===== src/rtl/mimot_bus_reader.sv =====
// mimot_bus_reader: bus initiator that reads the two 8-bit encoder counters
// of the mimot CPLD over the multiplexed ALE/RD/AD bus. Each raw counter is
// unwrapped into a signed position accumulator. One start request performs
// one pass: address 0 then address 1, followed by a one-cycle done pulse.
module mimot_bus_reader #(
  parameter int SIZE  = 8,
  parameter int PSIZE = 16,
  parameter int T_ALE = 2,
  parameter int T_RD  = 3
) (
  input  logic             clk,
  input  logic             rst,
  input  logic             start,
  output logic             busy,
  output logic             done,
  output logic             ale,
  output logic             rd,
  output logic [SIZE-1:0]  ad_out,
  output logic             ad_oe,
  input  logic [SIZE-1:0]  ad_in,
  output logic [SIZE-1:0]  count0,
  output logic [SIZE-1:0]  count1,
  output logic [PSIZE-1:0] pos0,
  output logic [PSIZE-1:0] pos1
);

  // Phase counter must hold T_ALE-1 and T_RD-1.
  localparam int TMAX = (T_ALE > T_RD) ? T_ALE : T_RD;
  localparam int CW   = (TMAX > 1) ? $clog2(TMAX) : 1;

  typedef enum logic [2:0] {
    IDLE,
    ADDR,
    HOLD,
    TURN,
    READ,
    RECOVER,
    DONE
  } state_t;

  state_t          state;
  logic [CW-1:0]   phase;
  logic            chan;
  logic            primed;

  // Signed step since the previous read: the SIZE-bit difference is taken
  // mod 2^SIZE and treated as two's complement, so counter wrap unwraps.
  logic [SIZE-1:0]  diff0;
  logic [SIZE-1:0]  diff1;
  logic [PSIZE-1:0] next_pos0;
  logic [PSIZE-1:0] next_pos1;

  assign diff0     = ad_in - count0;
  assign diff1     = ad_in - count1;
  assign next_pos0 = pos0 + {{(PSIZE-SIZE){diff0[SIZE-1]}}, diff0};
  assign next_pos1 = pos1 + {{(PSIZE-SIZE){diff1[SIZE-1]}}, diff1};

  // Bus sequencer: every bus pin is a registered output of this FSM, so the
  // strobes are glitch-free and ad_oe/rd never overlap.
  // NOTE: sequential state uses non-blocking assignments only, so every
  // branch below sees the pre-edge values of state, phase and the outputs.
  always_ff @(posedge clk or negedge rst) begin
    // NOTE: the async reset returns the bus to its safe idle levels
    // immediately, without waiting for a clock edge.
    if (!rst) begin
      state  <= IDLE;
      phase  <= '0;
      chan   <= 1'b0;
      primed <= 1'b0;
      busy   <= 1'b0;
      done   <= 1'b0;
      ale    <= 1'b0;
      rd     <= 1'b1;
      ad_oe  <= 1'b0;
      ad_out <= '0;
      count0 <= '0;
      count1 <= '0;
      pos0   <= '0;
      pos1   <= '0;
    end else begin
      case (state)
        IDLE: begin
          if (start) begin
            state  <= ADDR;
            chan   <= 1'b0;
            busy   <= 1'b1;
            ale    <= 1'b1;
            ad_oe  <= 1'b1;
            ad_out <= '0;
            phase  <= CW'(T_ALE - 1);
          end
        end

        ADDR: begin
          if (phase == '0) begin
            state <= HOLD;
            ale   <= 1'b0;
          end else begin
            phase <= phase - 1'b1;
          end
        end

        // Address stays driven one cycle past the ALE falling edge.
        HOLD: begin
          state <= TURN;
          ad_oe <= 1'b0;
        end

        // Bus turnaround: AD released, read strobe not yet asserted.
        TURN: begin
          state <= READ;
          rd    <= 1'b0;
          phase <= CW'(T_RD - 1);
        end

        READ: begin
          if (phase == '0) begin
            state <= RECOVER;
            rd    <= 1'b1;
            if (!chan) begin
              count0 <= ad_in;
              if (primed) pos0 <= next_pos0;
            end else begin
              count1 <= ad_in;
              if (primed) pos1 <= next_pos1;
            end
          end else begin
            phase <= phase - 1'b1;
          end
        end

        RECOVER: begin
          if (!chan) begin
            state  <= ADDR;
            chan   <= 1'b1;
            ale    <= 1'b1;
            ad_oe  <= 1'b1;
            ad_out <= SIZE'(1);
            phase  <= CW'(T_ALE - 1);
          end else begin
            state <= DONE;
            done  <= 1'b1;
          end
        end

        DONE: begin
          state  <= IDLE;
          done   <= 1'b0;
          busy   <= 1'b0;
          primed <= 1'b1;
        end

        default: state <= IDLE;
      endcase
    end
  end

endmodule


===== config.mk =====
export PLATFORM = asap7
export DESIGN_NAME = mimot_bus_reader
export DESIGN_NICKNAME = d
export VERILOG_FILES = /design/src/rtl/mimot_bus_reader.sv
export SDC_FILE = /design/constraint.sdc
export NUM_CORES = 1
export LEC_CHECK = 0
export ABC_AREA = 1
export BUFFER_PORTS_ARGS = -buffer_cell BUFx2_ASAP7_75t_R
export CORE_ASPECT_RATIO = 0.75
export CORE_UTILIZATION = 60
export CORNER = BC
export CTS_CLUSTER_DIAMETER = 30
export DETAILED_ROUTE_END_ITERATION = 12
export PLACE_DENSITY = 0.82
export SYNTH_ARGS = -nofsm -noshare
export SYNTH_HDL_FRONTEND = slang
export SYNTH_SLANG_ARGS = --single-unit

===== constraint.sdc =====
# times in ps, capacitances in fF
create_clock -name clk -period 450 [get_ports clk]
set_input_delay 22.5 -clock clk [delete_from_list [all_inputs] [get_ports clk]]
set_output_delay 22.5 -clock clk [all_outputs]
set_load 2 [all_outputs]

==> run_results.csv, run 1 <==
group,metric,value,unit
routing,num_vias,6504,
setup_path,end_kind,"register",
cells_and_area,fin_cells,965,
global_route,grt_first_pass_wirelength,2793,µm
placed_design,placedInstanceArea,98.34,µm²
timing,final_max_slew_viol_count,0,
clocking,cts.reportedPaths.clkPinSlew,19,ps
setup_path,timing.critical_path.slowest_stage_cell,"DFFASRHQNx1_ASAP7_75t_R",
clocking,cts_tree,"done",
synthesis,ys_warn_count,1,
synthesis,synth-seq-cells,61,
placed_design,port_buffers,64,
synthesis,syn-mean-instance-area,0.1195,µm²
clocking,max-clock-path-buffers,2,
setup_path,critPathRequiredTime,485,ps
synthesis,cell_types_with_the_largest_area_share_after_synthesis,"DFFASRHQNx1_ASAP7_75t_R (25%), OAI21x1_ASAP7_75t_R (9.2%), NAND2x1_ASAP7_75t_R (8.7%)",
clocking,clk-insertion-delay-late,48,ps
setup_path,worstPathCellList,"XOR2x2 -> NAND2x1 -> NOR2x1 -> NAND2x1 -> NAND3x1 -> NAND2x1 -> MAJx2 -> INVx1 -> AOI21x1 -> NAND2x1 -> XOR2x2 -> AO21x1",
hold_path,holdCritStartpoint,"ad_in[2]",
hold_path,hold-path-cell-count,2,
cells_and_area,fin_util,67.12,%
cells_and_area,post_route_cells_drive_above_1_share,22.77,%
timing,worst_clock_skew,3.231,ps
flow_run,max-cap-violations,0,
hold_path,hold_end,"count1[2]",
cells_and_area,final_cell_mix,"INVx1_ASAP7_75t_R (133), NAND2x1_ASAP7_75t_R (91), NOR2x1_ASAP7_75t_R (81), OAI21x1_ASAP7_75t_R (72), BUFx2_ASAP7_75t_R (71)",
timing,fmax,2766,MHz
placed_design,number_of_instances_in_the_placed_design,942,
timing,timing.final.crit_period,361.5,ps
setup_path,cp_common_cell,"NAND2x1_ASAP7_75t_R",
floorplan,initial_standard_cell_utilization_of_the_core,61.30,%
routing,routed_wire_length_per_instance,1.773,µm
power_and_ir_drop,cellLeakagePower,56.03,nW
global_route,grt_start_max_net_pins,62,
synthesis,synth-async-reset-ratio,100.0,%
placed_design,dpl.hpwl,1358,µm
timing,final_min_period_over_clock_period,80.33,%
global_route,overflow,0,
routing,antenna_violating_nets_post_route,0,
floorplan,placeableCoreArea,149.5,µm²
setup_path,critical_path.reg2reg.endpoint,"pos0[10]",
setup_path,cpPeakStageDelay,65,ps
routing,drt-vias-per-instance,6.740,
clocking,cts_sinks,61,
clocking,cts_root_buf,"BUFx4_ASAP7_75t_R",
power_and_ir_drop,power.internal,1.209,mW
timing,hold_viol,0,
floorplan,std_cell_rows,39,
synthesis,synth_seq_area_share,25.22,%
cells_and_area,layout.cells.most_common,"INVx1_ASAP7_75t_R",
routing,initialDrtViolationCount,114,
cells_and_area,post-route-cell-area,100.4,µm²
setup_path,worstSetupStartpointType,"register",
power_and_ir_drop,sw_frac_of_total,54.28,%
routing,route.detailed.drc,0,
floorplan,die_height,12.71,µm
timing,rsz_0062_raised_after_global_routing,"no",
cells_and_area,antennaDiodeCount,0,
setup_path,arrival,396,ps
setup_path,worst-r2r-setup-slack,89,ps
floorplan,die_w,16.27,µm
cells_and_area,multi_input_area,58.84,µm²
cells_and_area,nNetsFinal,899,
setup_path,worst_r2r_path_depth,12,
clocking,cts-buffers-inserted,9,
timing,setup_violations,0,
timing,fin_setup_tns,0,ps
cells_and_area,syn2layout_area_growth,9.494,%
synthesis,synth_cells,767,
power_and_ir_drop,power.sequential.fraction,16.7,%
routing,route.final.wire_length,1711,µm
synthesis,synth_top_flop_cell,"DFFASRHQNx1_ASAP7_75t_R",
synthesis,post-synth-top-area-cell,"DFFASRHQNx1_ASAP7_75t_R",
clocking,htree_num_levels,3,
global_route,groute.usage.overall,10.29,%
power_and_ir_drop,power_density,26340,nW/µm²
synthesis,synth_top_cell_area_share,25.22,%
timing,worst_case_headroom_to_the_max_slew_limit,28.87,%
routing,drt_pass1_iterations,3,
timing,holdWs,3.654,ps
placed_design,gp_congestion,0.5987,
hold_path,worstHoldPathType,"input port to register",
clocking,post-cts-setup-buffer-count,0,
setup_path,critical_path_class,"register to register",
synthesis,synthDistinctLibCells,37,
status,status,"finished, final reports clean",
power_and_ir_drop,pwr-share-clk,5.6,%
power_and_ir_drop,net-switching-power,1.435,mW
timing,transition_time_at_the_pin_with_the_least_slew_margin,227.6,ps
setup_path,regToRegStartpoint,"count0[3]",
synthesis,syn-cell-area,91.68,µm²
power_and_ir_drop,p_comb_share,77.7,%
global_route,first_global_vias,5756,
power_and_ir_drop,vdd.ir_drop.worst,8514,µV
cells_and_area,final-seq-area,23.12,µm²
floorplan,ioPinCount,72,
setup_path,critical_path_peak_fanout,11,
cells_and_area,filler_cell_count,821,
floorplan,die_area,206.7,µm²
==> worst max-delay path by stage <==
stage	start	to	slack, ps	cells after the start
detailed placement	count0[3]	pos0[10]	96	12
CTS	count0[3]	pos0[10]	92	12
finish	count0[3]	pos0[10]	89	12
global route	count0[3]	pos0[10]	80	12
global placement	count0[3]	pos0[10]	102	12
floorplan	count1[1]	pos1[12]	122	17
==> kinds of logic (layout without fill, tap and decap cells) <==
group	count (synthesis)	after routing	share of synthesized area, %
xor+xnor	50	50	8.858
flops	61	61	25.22
fa+ha+maj	11	11	2.052
buf+inv	176	230	10.50
simple gates	255	255	28.12
compound gates	212	212	25.16
other cells	2	68	0.09542
==> repair_timing <==
item                      in CTS  in global routing
hold endpoints to repair      11                  0
gates resized for setup        0                  0
hold buffers                   7                  0
==> metal layers <==
metal / global-route usage (%) / vias up / routed length, µm
M6: 0 / 0 / 0
M3: 17.60 / 414 / 738
M5: 2.101 / 0 / 32
M4: 3.669 / 43 / 227
M7: 0 / - / 0
M1: - / 2540 / -
M2: 27.64 / 3507 / 713
==> sequential cells by signal, indices dropped and copies added, names as in the netlist, 2 cells and up <==
signal	count
count0	8
pos1	16
pos0	16
count1	8
state	3
phase	2
==> power by group through the flow <==
stage,registers (mW),clock network [mW],logic (mW)
detailed placement,0.447,0,2.05
global route,0.450,0.158,2.14
finish,0.443,0.148,2.05
global placement,0.447,0,2.04
floorplan,0.408,0,1.89
CTS,0.442,0.151,2.05
==> worst max-delay path, delay by kind of cell (launching register included) <==
| kind | cells | cell delay [ps] |
|---|---|---|
| and+or+nand+nor | 6 | 145 |
| DFF | 1 | 65 |
| xor gates and xnor gates | 2 | 62 |
| adders and majority gates | 1 | 33 |
| AOI/OAI and AO/OA | 2 | 25 |
| buffers and inverters | 1 | 13 |
==> cells in the mapped netlist (all sizes together), types with 13 or more instances <==
master	instances
DFFASRHQN	61
OAI21	72
AO21	62
AOI21	53
INV	141
BUF	35
NAND2	101
AND3	13
NAND3	19
AND2	14
NOR2	93
XOR2	41
==> metrics by stage <==
stage / setup WS (ps) / power, mW
after floorplan: 121.8 / 2.295
after CTS: 92.36 / 2.647
after detailed placement: 96.48 / 2.494
final: 88.53 / 2.645
after global routing: 79.81 / 2.751
after global placement: 101.5 / 2.484
==> layout make-up <==
cell class / count / area share [%]
Clock buffer: 9 / 0.9150
Clock inverter: 7 / 0.6100
Inverter: 141 / 6.260
Multi-Input combinational cell: 528 / 58.62
Sequential cell: 61 / 23.04
Tap cell: 78 / 2.266
Tie cell: 68 / 2.963
Timing Repair Buffer: 73 / 5.330
(Power assumes the default switching activity.)
==> run 2: changes to the inputs <==
CORE_UTILIZATION = 55   (was 60)
PLACE_DENSITY = 0.8   (was 0.82)
clock period = 290 ps   (was 450 ps; I/O delays follow)
==> run_results.csv, run 2 (synthesis results as in run 1) <==
group,metric,value,unit
timing,holdWs,4.426,ps
cells_and_area,final-seq-area,23.12,µm²
hold_path,worstHoldPathType,"input port to register",
cells_and_area,post_route_cells_drive_above_1_share,38.79,%
floorplan,std_cell_rows,41,
routing,num_vias,7478,
clocking,clk-insertion-delay-late,47,ps
setup_path,critPathRequiredTime,324,ps
cells_and_area,final_cell_mix,"BUFx3_ASAP7_75t_R (153), INVx1_ASAP7_75t_R (126), BUFx2_ASAP7_75t_R (80), NOR2x1_ASAP7_75t_R (78), OAI21x1_ASAP7_75t_R (72)",
timing,transition_time_at_the_pin_with_the_least_slew_margin,103.5,ps
clocking,htree_num_levels,3,
cells_and_area,antennaDiodeCount,0,
setup_path,worstSetupStartpointType,"register",
floorplan,ioPinCount,72,
global_route,overflow,0,
clocking,cts_tree,"done",
routing,route.detailed.drc,0,
floorplan,die_w,16.91,µm
cells_and_area,layout.cells.most_common,"BUFx3_ASAP7_75t_R",
timing,worst_clock_skew,2.755,ps
clocking,cts_root_buf,"BUFx4_ASAP7_75t_R",
floorplan,placeableCoreArea,164.4,µm²
cells_and_area,biggestRegsByFlops,"pos0: 16 flops, pos1: 16 flops",
timing,hold_viol,0,
global_route,grt_first_pass_wirelength,3255,µm
status,violations,"negative setup slack",
power_and_ir_drop,cellLeakagePower,74.15,nW
timing,setup_violations,19,
power_and_ir_drop,vdd.ir_drop.worst,20020,µV
placed_design,gp_congestion,0.5752,
cells_and_area,nNetsFinal,1071,
timing,final_min_period_over_clock_period,106.2,%
clocking,max-clock-path-buffers,2,
global_route,first_global_vias,6745,
routing,initialDrtViolationCount,120,
status,status,"complete, but fails checks",
global_route,groute.usage.overall,11.20,%
setup_path,arrival,342,ps
placed_design,port_buffers,64,
floorplan,initial_standard_cell_utilization_of_the_core,55.77,%
timing,timing.final.crit_period,307.9,ps
timing,fmax,3248,MHz
cells_and_area,syn2layout_area_growth,29.74,%
clocking,cts-buffers-inserted,9,
setup_path,regToRegStartpoint,"count1[0]",
routing,drt-vias-per-instance,6.565,
setup_path,end_kind,"register",
clocking,cts.reportedPaths.clkPinSlew,15,ps
floorplan,die_area,222.9,µm²
clocking,cts_sinks,61,
power_and_ir_drop,power_density,43800,nW/µm²
global_route,grt_start_max_net_pins,26,
cells_and_area,multi_input_area,61.28,µm²
routing,route.final.wire_length,2065,µm
routing,drt_pass1_iterations,4,
cells_and_area,filler_cell_count,801,
setup_path,critical_path_peak_fanout,3,
setup_path,timing.critical_path.from,"count1[0]",
flow_run,max-cap-violations,0,
timing,layout_setup_ws,-17.87,ps
placed_design,dpl.hpwl,1576,µm
routing,routed_wire_length_per_instance,1.813,µm
setup_path,critical_path_class,"register to register",
cells_and_area,fin_cells,1139,
timing,worst_case_headroom_to_the_max_slew_limit,67.67,%
routing,antenna_violating_nets_post_route,0,
placed_design,number_of_instances_in_the_placed_design,1091,
timing,rsz_0062_raised_after_global_routing,"yes",
floorplan,die_height,13.18,µm
timing,final_max_slew_viol_count,0,
hold_path,holdCritStartpoint,"ad_in[1]",
## run 2: cell types whose count changed in the layout (fill, tap and decap cells not counted), sizes merged
cell  change
INV       -6
BUF     +176
## run 2: metal layers
metal | vias to the layer above | track usage (%) | wire length, µm
M2 | 4020 | 29.10 | 785
M4 | 48 | 3.858 | 291
M5 | 0 | 1.653 | 29
M1 | 2874 | - | -
M6 | 0 | 0 | 0
M3 | 536 | 20.53 | 959
M7 | - | 0 | 0
## run 2: stage by stage
stage               worst slack, ps  TNS [ps]  total power, mW  util, %  cell area [µm²]
floorplan                    -27.83    -255.1            3.562        -            94.60
global placement             -12.01    -118.6            4.604    68.05            111.9
detailed placement           -17.81    -173.3            4.635    68.05            111.9
CTS                          -14.84    -128.5            5.098    71.60            117.7
global route                 -27.61    -366.4            5.391    72.35            118.9
finish                       -17.87    -202.0            5.210    72.35            118.9
## run 2: what timing repair did
action	in CTS	in global routing
resized for setup	24	17
endpoints found under the setup margin	19	22
endpoints found under the hold margin	39	0
setup buffers	16	8
pin swaps	43	37
hold buffers	13	0
cloned	0	1
## run 2: power by group
group | internal (mW) | switching [mW]
sequential | 0.488 | 0.173
combinational | 2.06 | 2.25
clock | 0.123 | 0.113
## run 2: worst paths after layout
path	endpoint	slack, ps	cells after the start
setup / recovery	pos1[13]	-18	15
hold / removal	count1[1]	4	3
setup reg to reg	pos1[13]	-18	15
hold reg to reg	primed	38	1
max in group asynchronous	pos0[10]	232	5
min in group asynchronous	rd	15	5
## run 2: area by class of cell
type / count / area share (%)
clock buffer: 13 / 1.238
clock inverter: 1 / 0.06129
inverter: 141 / 5.381
multi-input combinational: 528 / 51.52
sequential: 61 / 19.44
tap: 82 / 2.010
tie: 68 / 2.501
timing repair buffer: 245 / 17.85
## run 2: critical path, stage by stage, from the launching register on
cell,delay (ps)
DFFASRHQNx1_ASAP7_75t_R,49
NOR2x2_ASAP7_75t_R,12
FAx1_ASAP7_75t_R,43
INVx1_ASAP7_75t_R,13
FAx1_ASAP7_75t_R,22
FAx1_ASAP7_75t_R,28
INVx1_ASAP7_75t_R,14
NAND3x1_ASAP7_75t_R,15
AOI21x1_ASAP7_75t_R,17
NAND2x1_ASAP7_75t_R,17
NOR2x2_ASAP7_75t_R,15
NAND2x2_ASAP7_75t_R,10
INVx2_ASAP7_75t_R,6
NOR3x1_ASAP7_75t_R,10
OAI21x1_ASAP7_75t_R,11
NAND2x2_ASAP7_75t_R,9
==> run 3: changes to the inputs <==
CELL_PAD_IN_SITES_DETAIL_PLACEMENT = 1   (was unset)
CELL_PAD_IN_SITES_GLOBAL_PLACEMENT = 2   (was unset)
CORE_UTILIZATION = 39   (was 55)
PLACE_DENSITY = unset   (was 0.8)
PLACE_DENSITY_LB_ADDON = 0.1   (was unset)
clock period = 350 ps   (was 290 ps; I/O delays follow)
==> run_results.csv, run 3 (synthesis results as in run 1) <==
group,metric,value,unit
floorplan,initial_standard_cell_utilization_of_the_core,40.06,%
clocking,max-clock-path-buffers,2,
placed_design,setup_slack_at_placement,16.70,ps
placed_design,gp_congestion,0.5763,
timing,hold_viol,0,
clocking,clk-insertion-delay-late,48,ps
setup_path,arrival,370,ps
cells_and_area,nNetsFinal,916,
cells_and_area,multi_input_area,58.84,µm²
global_route,groute.usage.overall,8.738,%
cells_and_area,final-seq-area,23.12,µm²
setup_path,critPathRequiredTime,384,ps
routing,route.final.wire_length,2115,µm
routing,route.detailed.drc,0,
power_and_ir_drop,cellLeakagePower,58.02,nW
clocking,cts.reportedPaths.clkPinSlew,16,ps
clocking,htree_num_levels,3,
floorplan,placeableCoreArea,228.8,µm²
cells_and_area,syn2layout_area_growth,12.20,%
cells_and_area,biggestRegsByFlops,"pos0: 16 flops, pos1: 16 flops",
clocking,holdBufCountCts,8,
timing,transition_time_at_the_pin_with_the_least_slew_margin,193.9,ps
timing,fin_setup_tns,0,ps
setup_path,regToRegStartpoint,"count1[0]",
setup_path,worst_r2r_path_depth,17,
floorplan,die_w,19.70,µm
power_and_ir_drop,vdd.ir_drop.worst,5504,µV
status,status,"finished, final reports clean",
setup_path,critical_path.reg2reg.endpoint,"pos1[12]",
clocking,cts-buffers-inserted,9,
routing,num_vias,6687,
global_route,overflow,0,
timing,final_max_slew_viol_count,0,
timing,final_min_period_over_clock_period,96.15,%
routing,antenna_violating_nets_post_route,0,
global_route,grt_start_max_net_pins,51,
clocking,post-cts-setup-buffer-count,0,
routing,routed_wire_length_per_instance,2.115,µm
timing,rsz_0062_raised_after_global_routing,"no",
cells_and_area,layout.cells.most_common,"INVx1_ASAP7_75t_R",
clocking,cts_tree,"done",
flow_run,max-cap-violations,0,
routing,drt-vias-per-instance,6.687,
hold_path,hold-path-cell-count,3,
hold_path,holdCritStartpoint,"ad_in[7]",
hold_path,worstHoldPathType,"input port to register",
timing,worst_clock_skew,3.730,ps
setup_path,end_kind,"register",
setup_path,worstSetupStartpointType,"register",
hold_path,hold_end,"count1[7]",
clocking,cts_root_buf,"BUFx4_ASAP7_75t_R",
timing,layout_setup_ws,13.48,ps
global_route,grt_first_pass_wirelength,3321,µm
routing,initialDrtViolationCount,123,
setup_path,critical_path_peak_fanout,3,
setup_path,critical_path_class,"register to register",
clocking,post_cts_resized,0,
cells_and_area,antennaDiodeCount,0,
setup_path,worst-r2r-setup-slack,13,ps
global_route,first_global_vias,6441,
routing,drt_pass1_iterations,3,
timing,fmax,2972,MHz
timing,timing.final.crit_period,336.5,ps
floorplan,die_height,15.28,µm
timing,worst_case_headroom_to_the_max_slew_limit,39.40,%
cells_and_area,post_route_cells_drive_above_1_share,24.23,%
placed_design,dpl.hpwl,1699,µm
timing,setup_violations,0,
power_and_ir_drop,power_density,34420,nW/µm²
clocking,cts_sinks,61,
floorplan,ioPinCount,72,
floorplan,std_cell_rows,48,
placed_design,port_buffers,64,
cells_and_area,filler_cell_count,1595,
cells_and_area,final_cell_mix,"INVx1_ASAP7_75t_R (133), NAND2x1_ASAP7_75t_R (91), NOR2x1_ASAP7_75t_R (81), BUFx2_ASAP7_75t_R (73), OAI21x1_ASAP7_75t_R (72)",
floorplan,die_area,301.0,µm²
==> run 3: metrics by stage <==
step	cell area, µm²	utilization (%)	hold slack (ps)	power [mW]	std cells
2_1_floorplan	94.57	-	-8.292	2.950	833
3_3_place_gp	100.3	43.84	37.37	3.283	976
3_5_place_dp	100.3	43.84	37.78	3.311	976
4_1_cts	102.9	44.95	1.109	3.557	1000
5_1_grt	102.9	44.95	1.149	3.692	1000
6_report	102.9	44.95	2.975	3.540	1000
==> run 3: critical path, cell delays in order, from the launching register on <==
cell                     delay (ps)
DFFASRHQNx1_ASAP7_75t_R          49
NOR2x2_ASAP7_75t_R               14
FAx1_ASAP7_75t_R                 49
INVx1_ASAP7_75t_R                15
FAx1_ASAP7_75t_R                 26
INVx1_ASAP7_75t_R                20
AOI21x1_ASAP7_75t_R              11
AOI21x1_ASAP7_75t_R              13
AOI21x1_ASAP7_75t_R              13
NAND2x1_ASAP7_75t_R              14
INVx1_ASAP7_75t_R                13
NAND2x1_ASAP7_75t_R              12
NOR2x1_ASAP7_75t_R               16
INVx1_ASAP7_75t_R                13
AOI21x1_ASAP7_75t_R              12
NOR3x1_ASAP7_75t_R               10
OAI21x1_ASAP7_75t_R               9
NAND2x1_ASAP7_75t_R               9
==> run 3: layer usage <==
layer	part of all wire [%]	wire [µm]	track usage (%)
M6	0	0	0
M7	0	0	0
M4	6.7	142	2.504
M5	1.8	38	1.416
M2	48	1025	23.26
M3	43	909	15.53
==> run 3: how the worst max path moves through the flow <==
stage	from	endpoint	slack (ps)	cells after the start
2_1_floorplan	count1[1]	pos1[12]	22	17
3_3_place_gp	count1[0]	pos1[12]	15	17
3_5_place_dp	count1[0]	pos1[12]	17	17
6_report	count1[0]	pos1[12]	13	17
5_1_grt	count1[0]	pos1[12]	0.2	17
4_1_cts	count1[0]	pos1[12]	14	17
==> run 3: final cells by class <==
| cell class | instances | area share (%) |
|---|---|---|
| inverter | 141 | 6.109 |
| sequential | 61 | 22.48 |
| tie | 68 | 2.892 |
| clock buffer | 14 | 1.758 |
| multi-input combinational | 528 | 57.21 |
| tap | 96 | 2.721 |
| clock inverter | 2 | 0.1417 |
| timing repair buffer | 90 | 6.690 |
==> run 3: report_power, final <==
group	internal, mW	total [mW]	switching, mW
Sequential	0.404	0.557	0.153
Clock	0.131	0.237	0.105
Combinational	1.11	2.75	1.63
Total	1.65	3.54	1.89
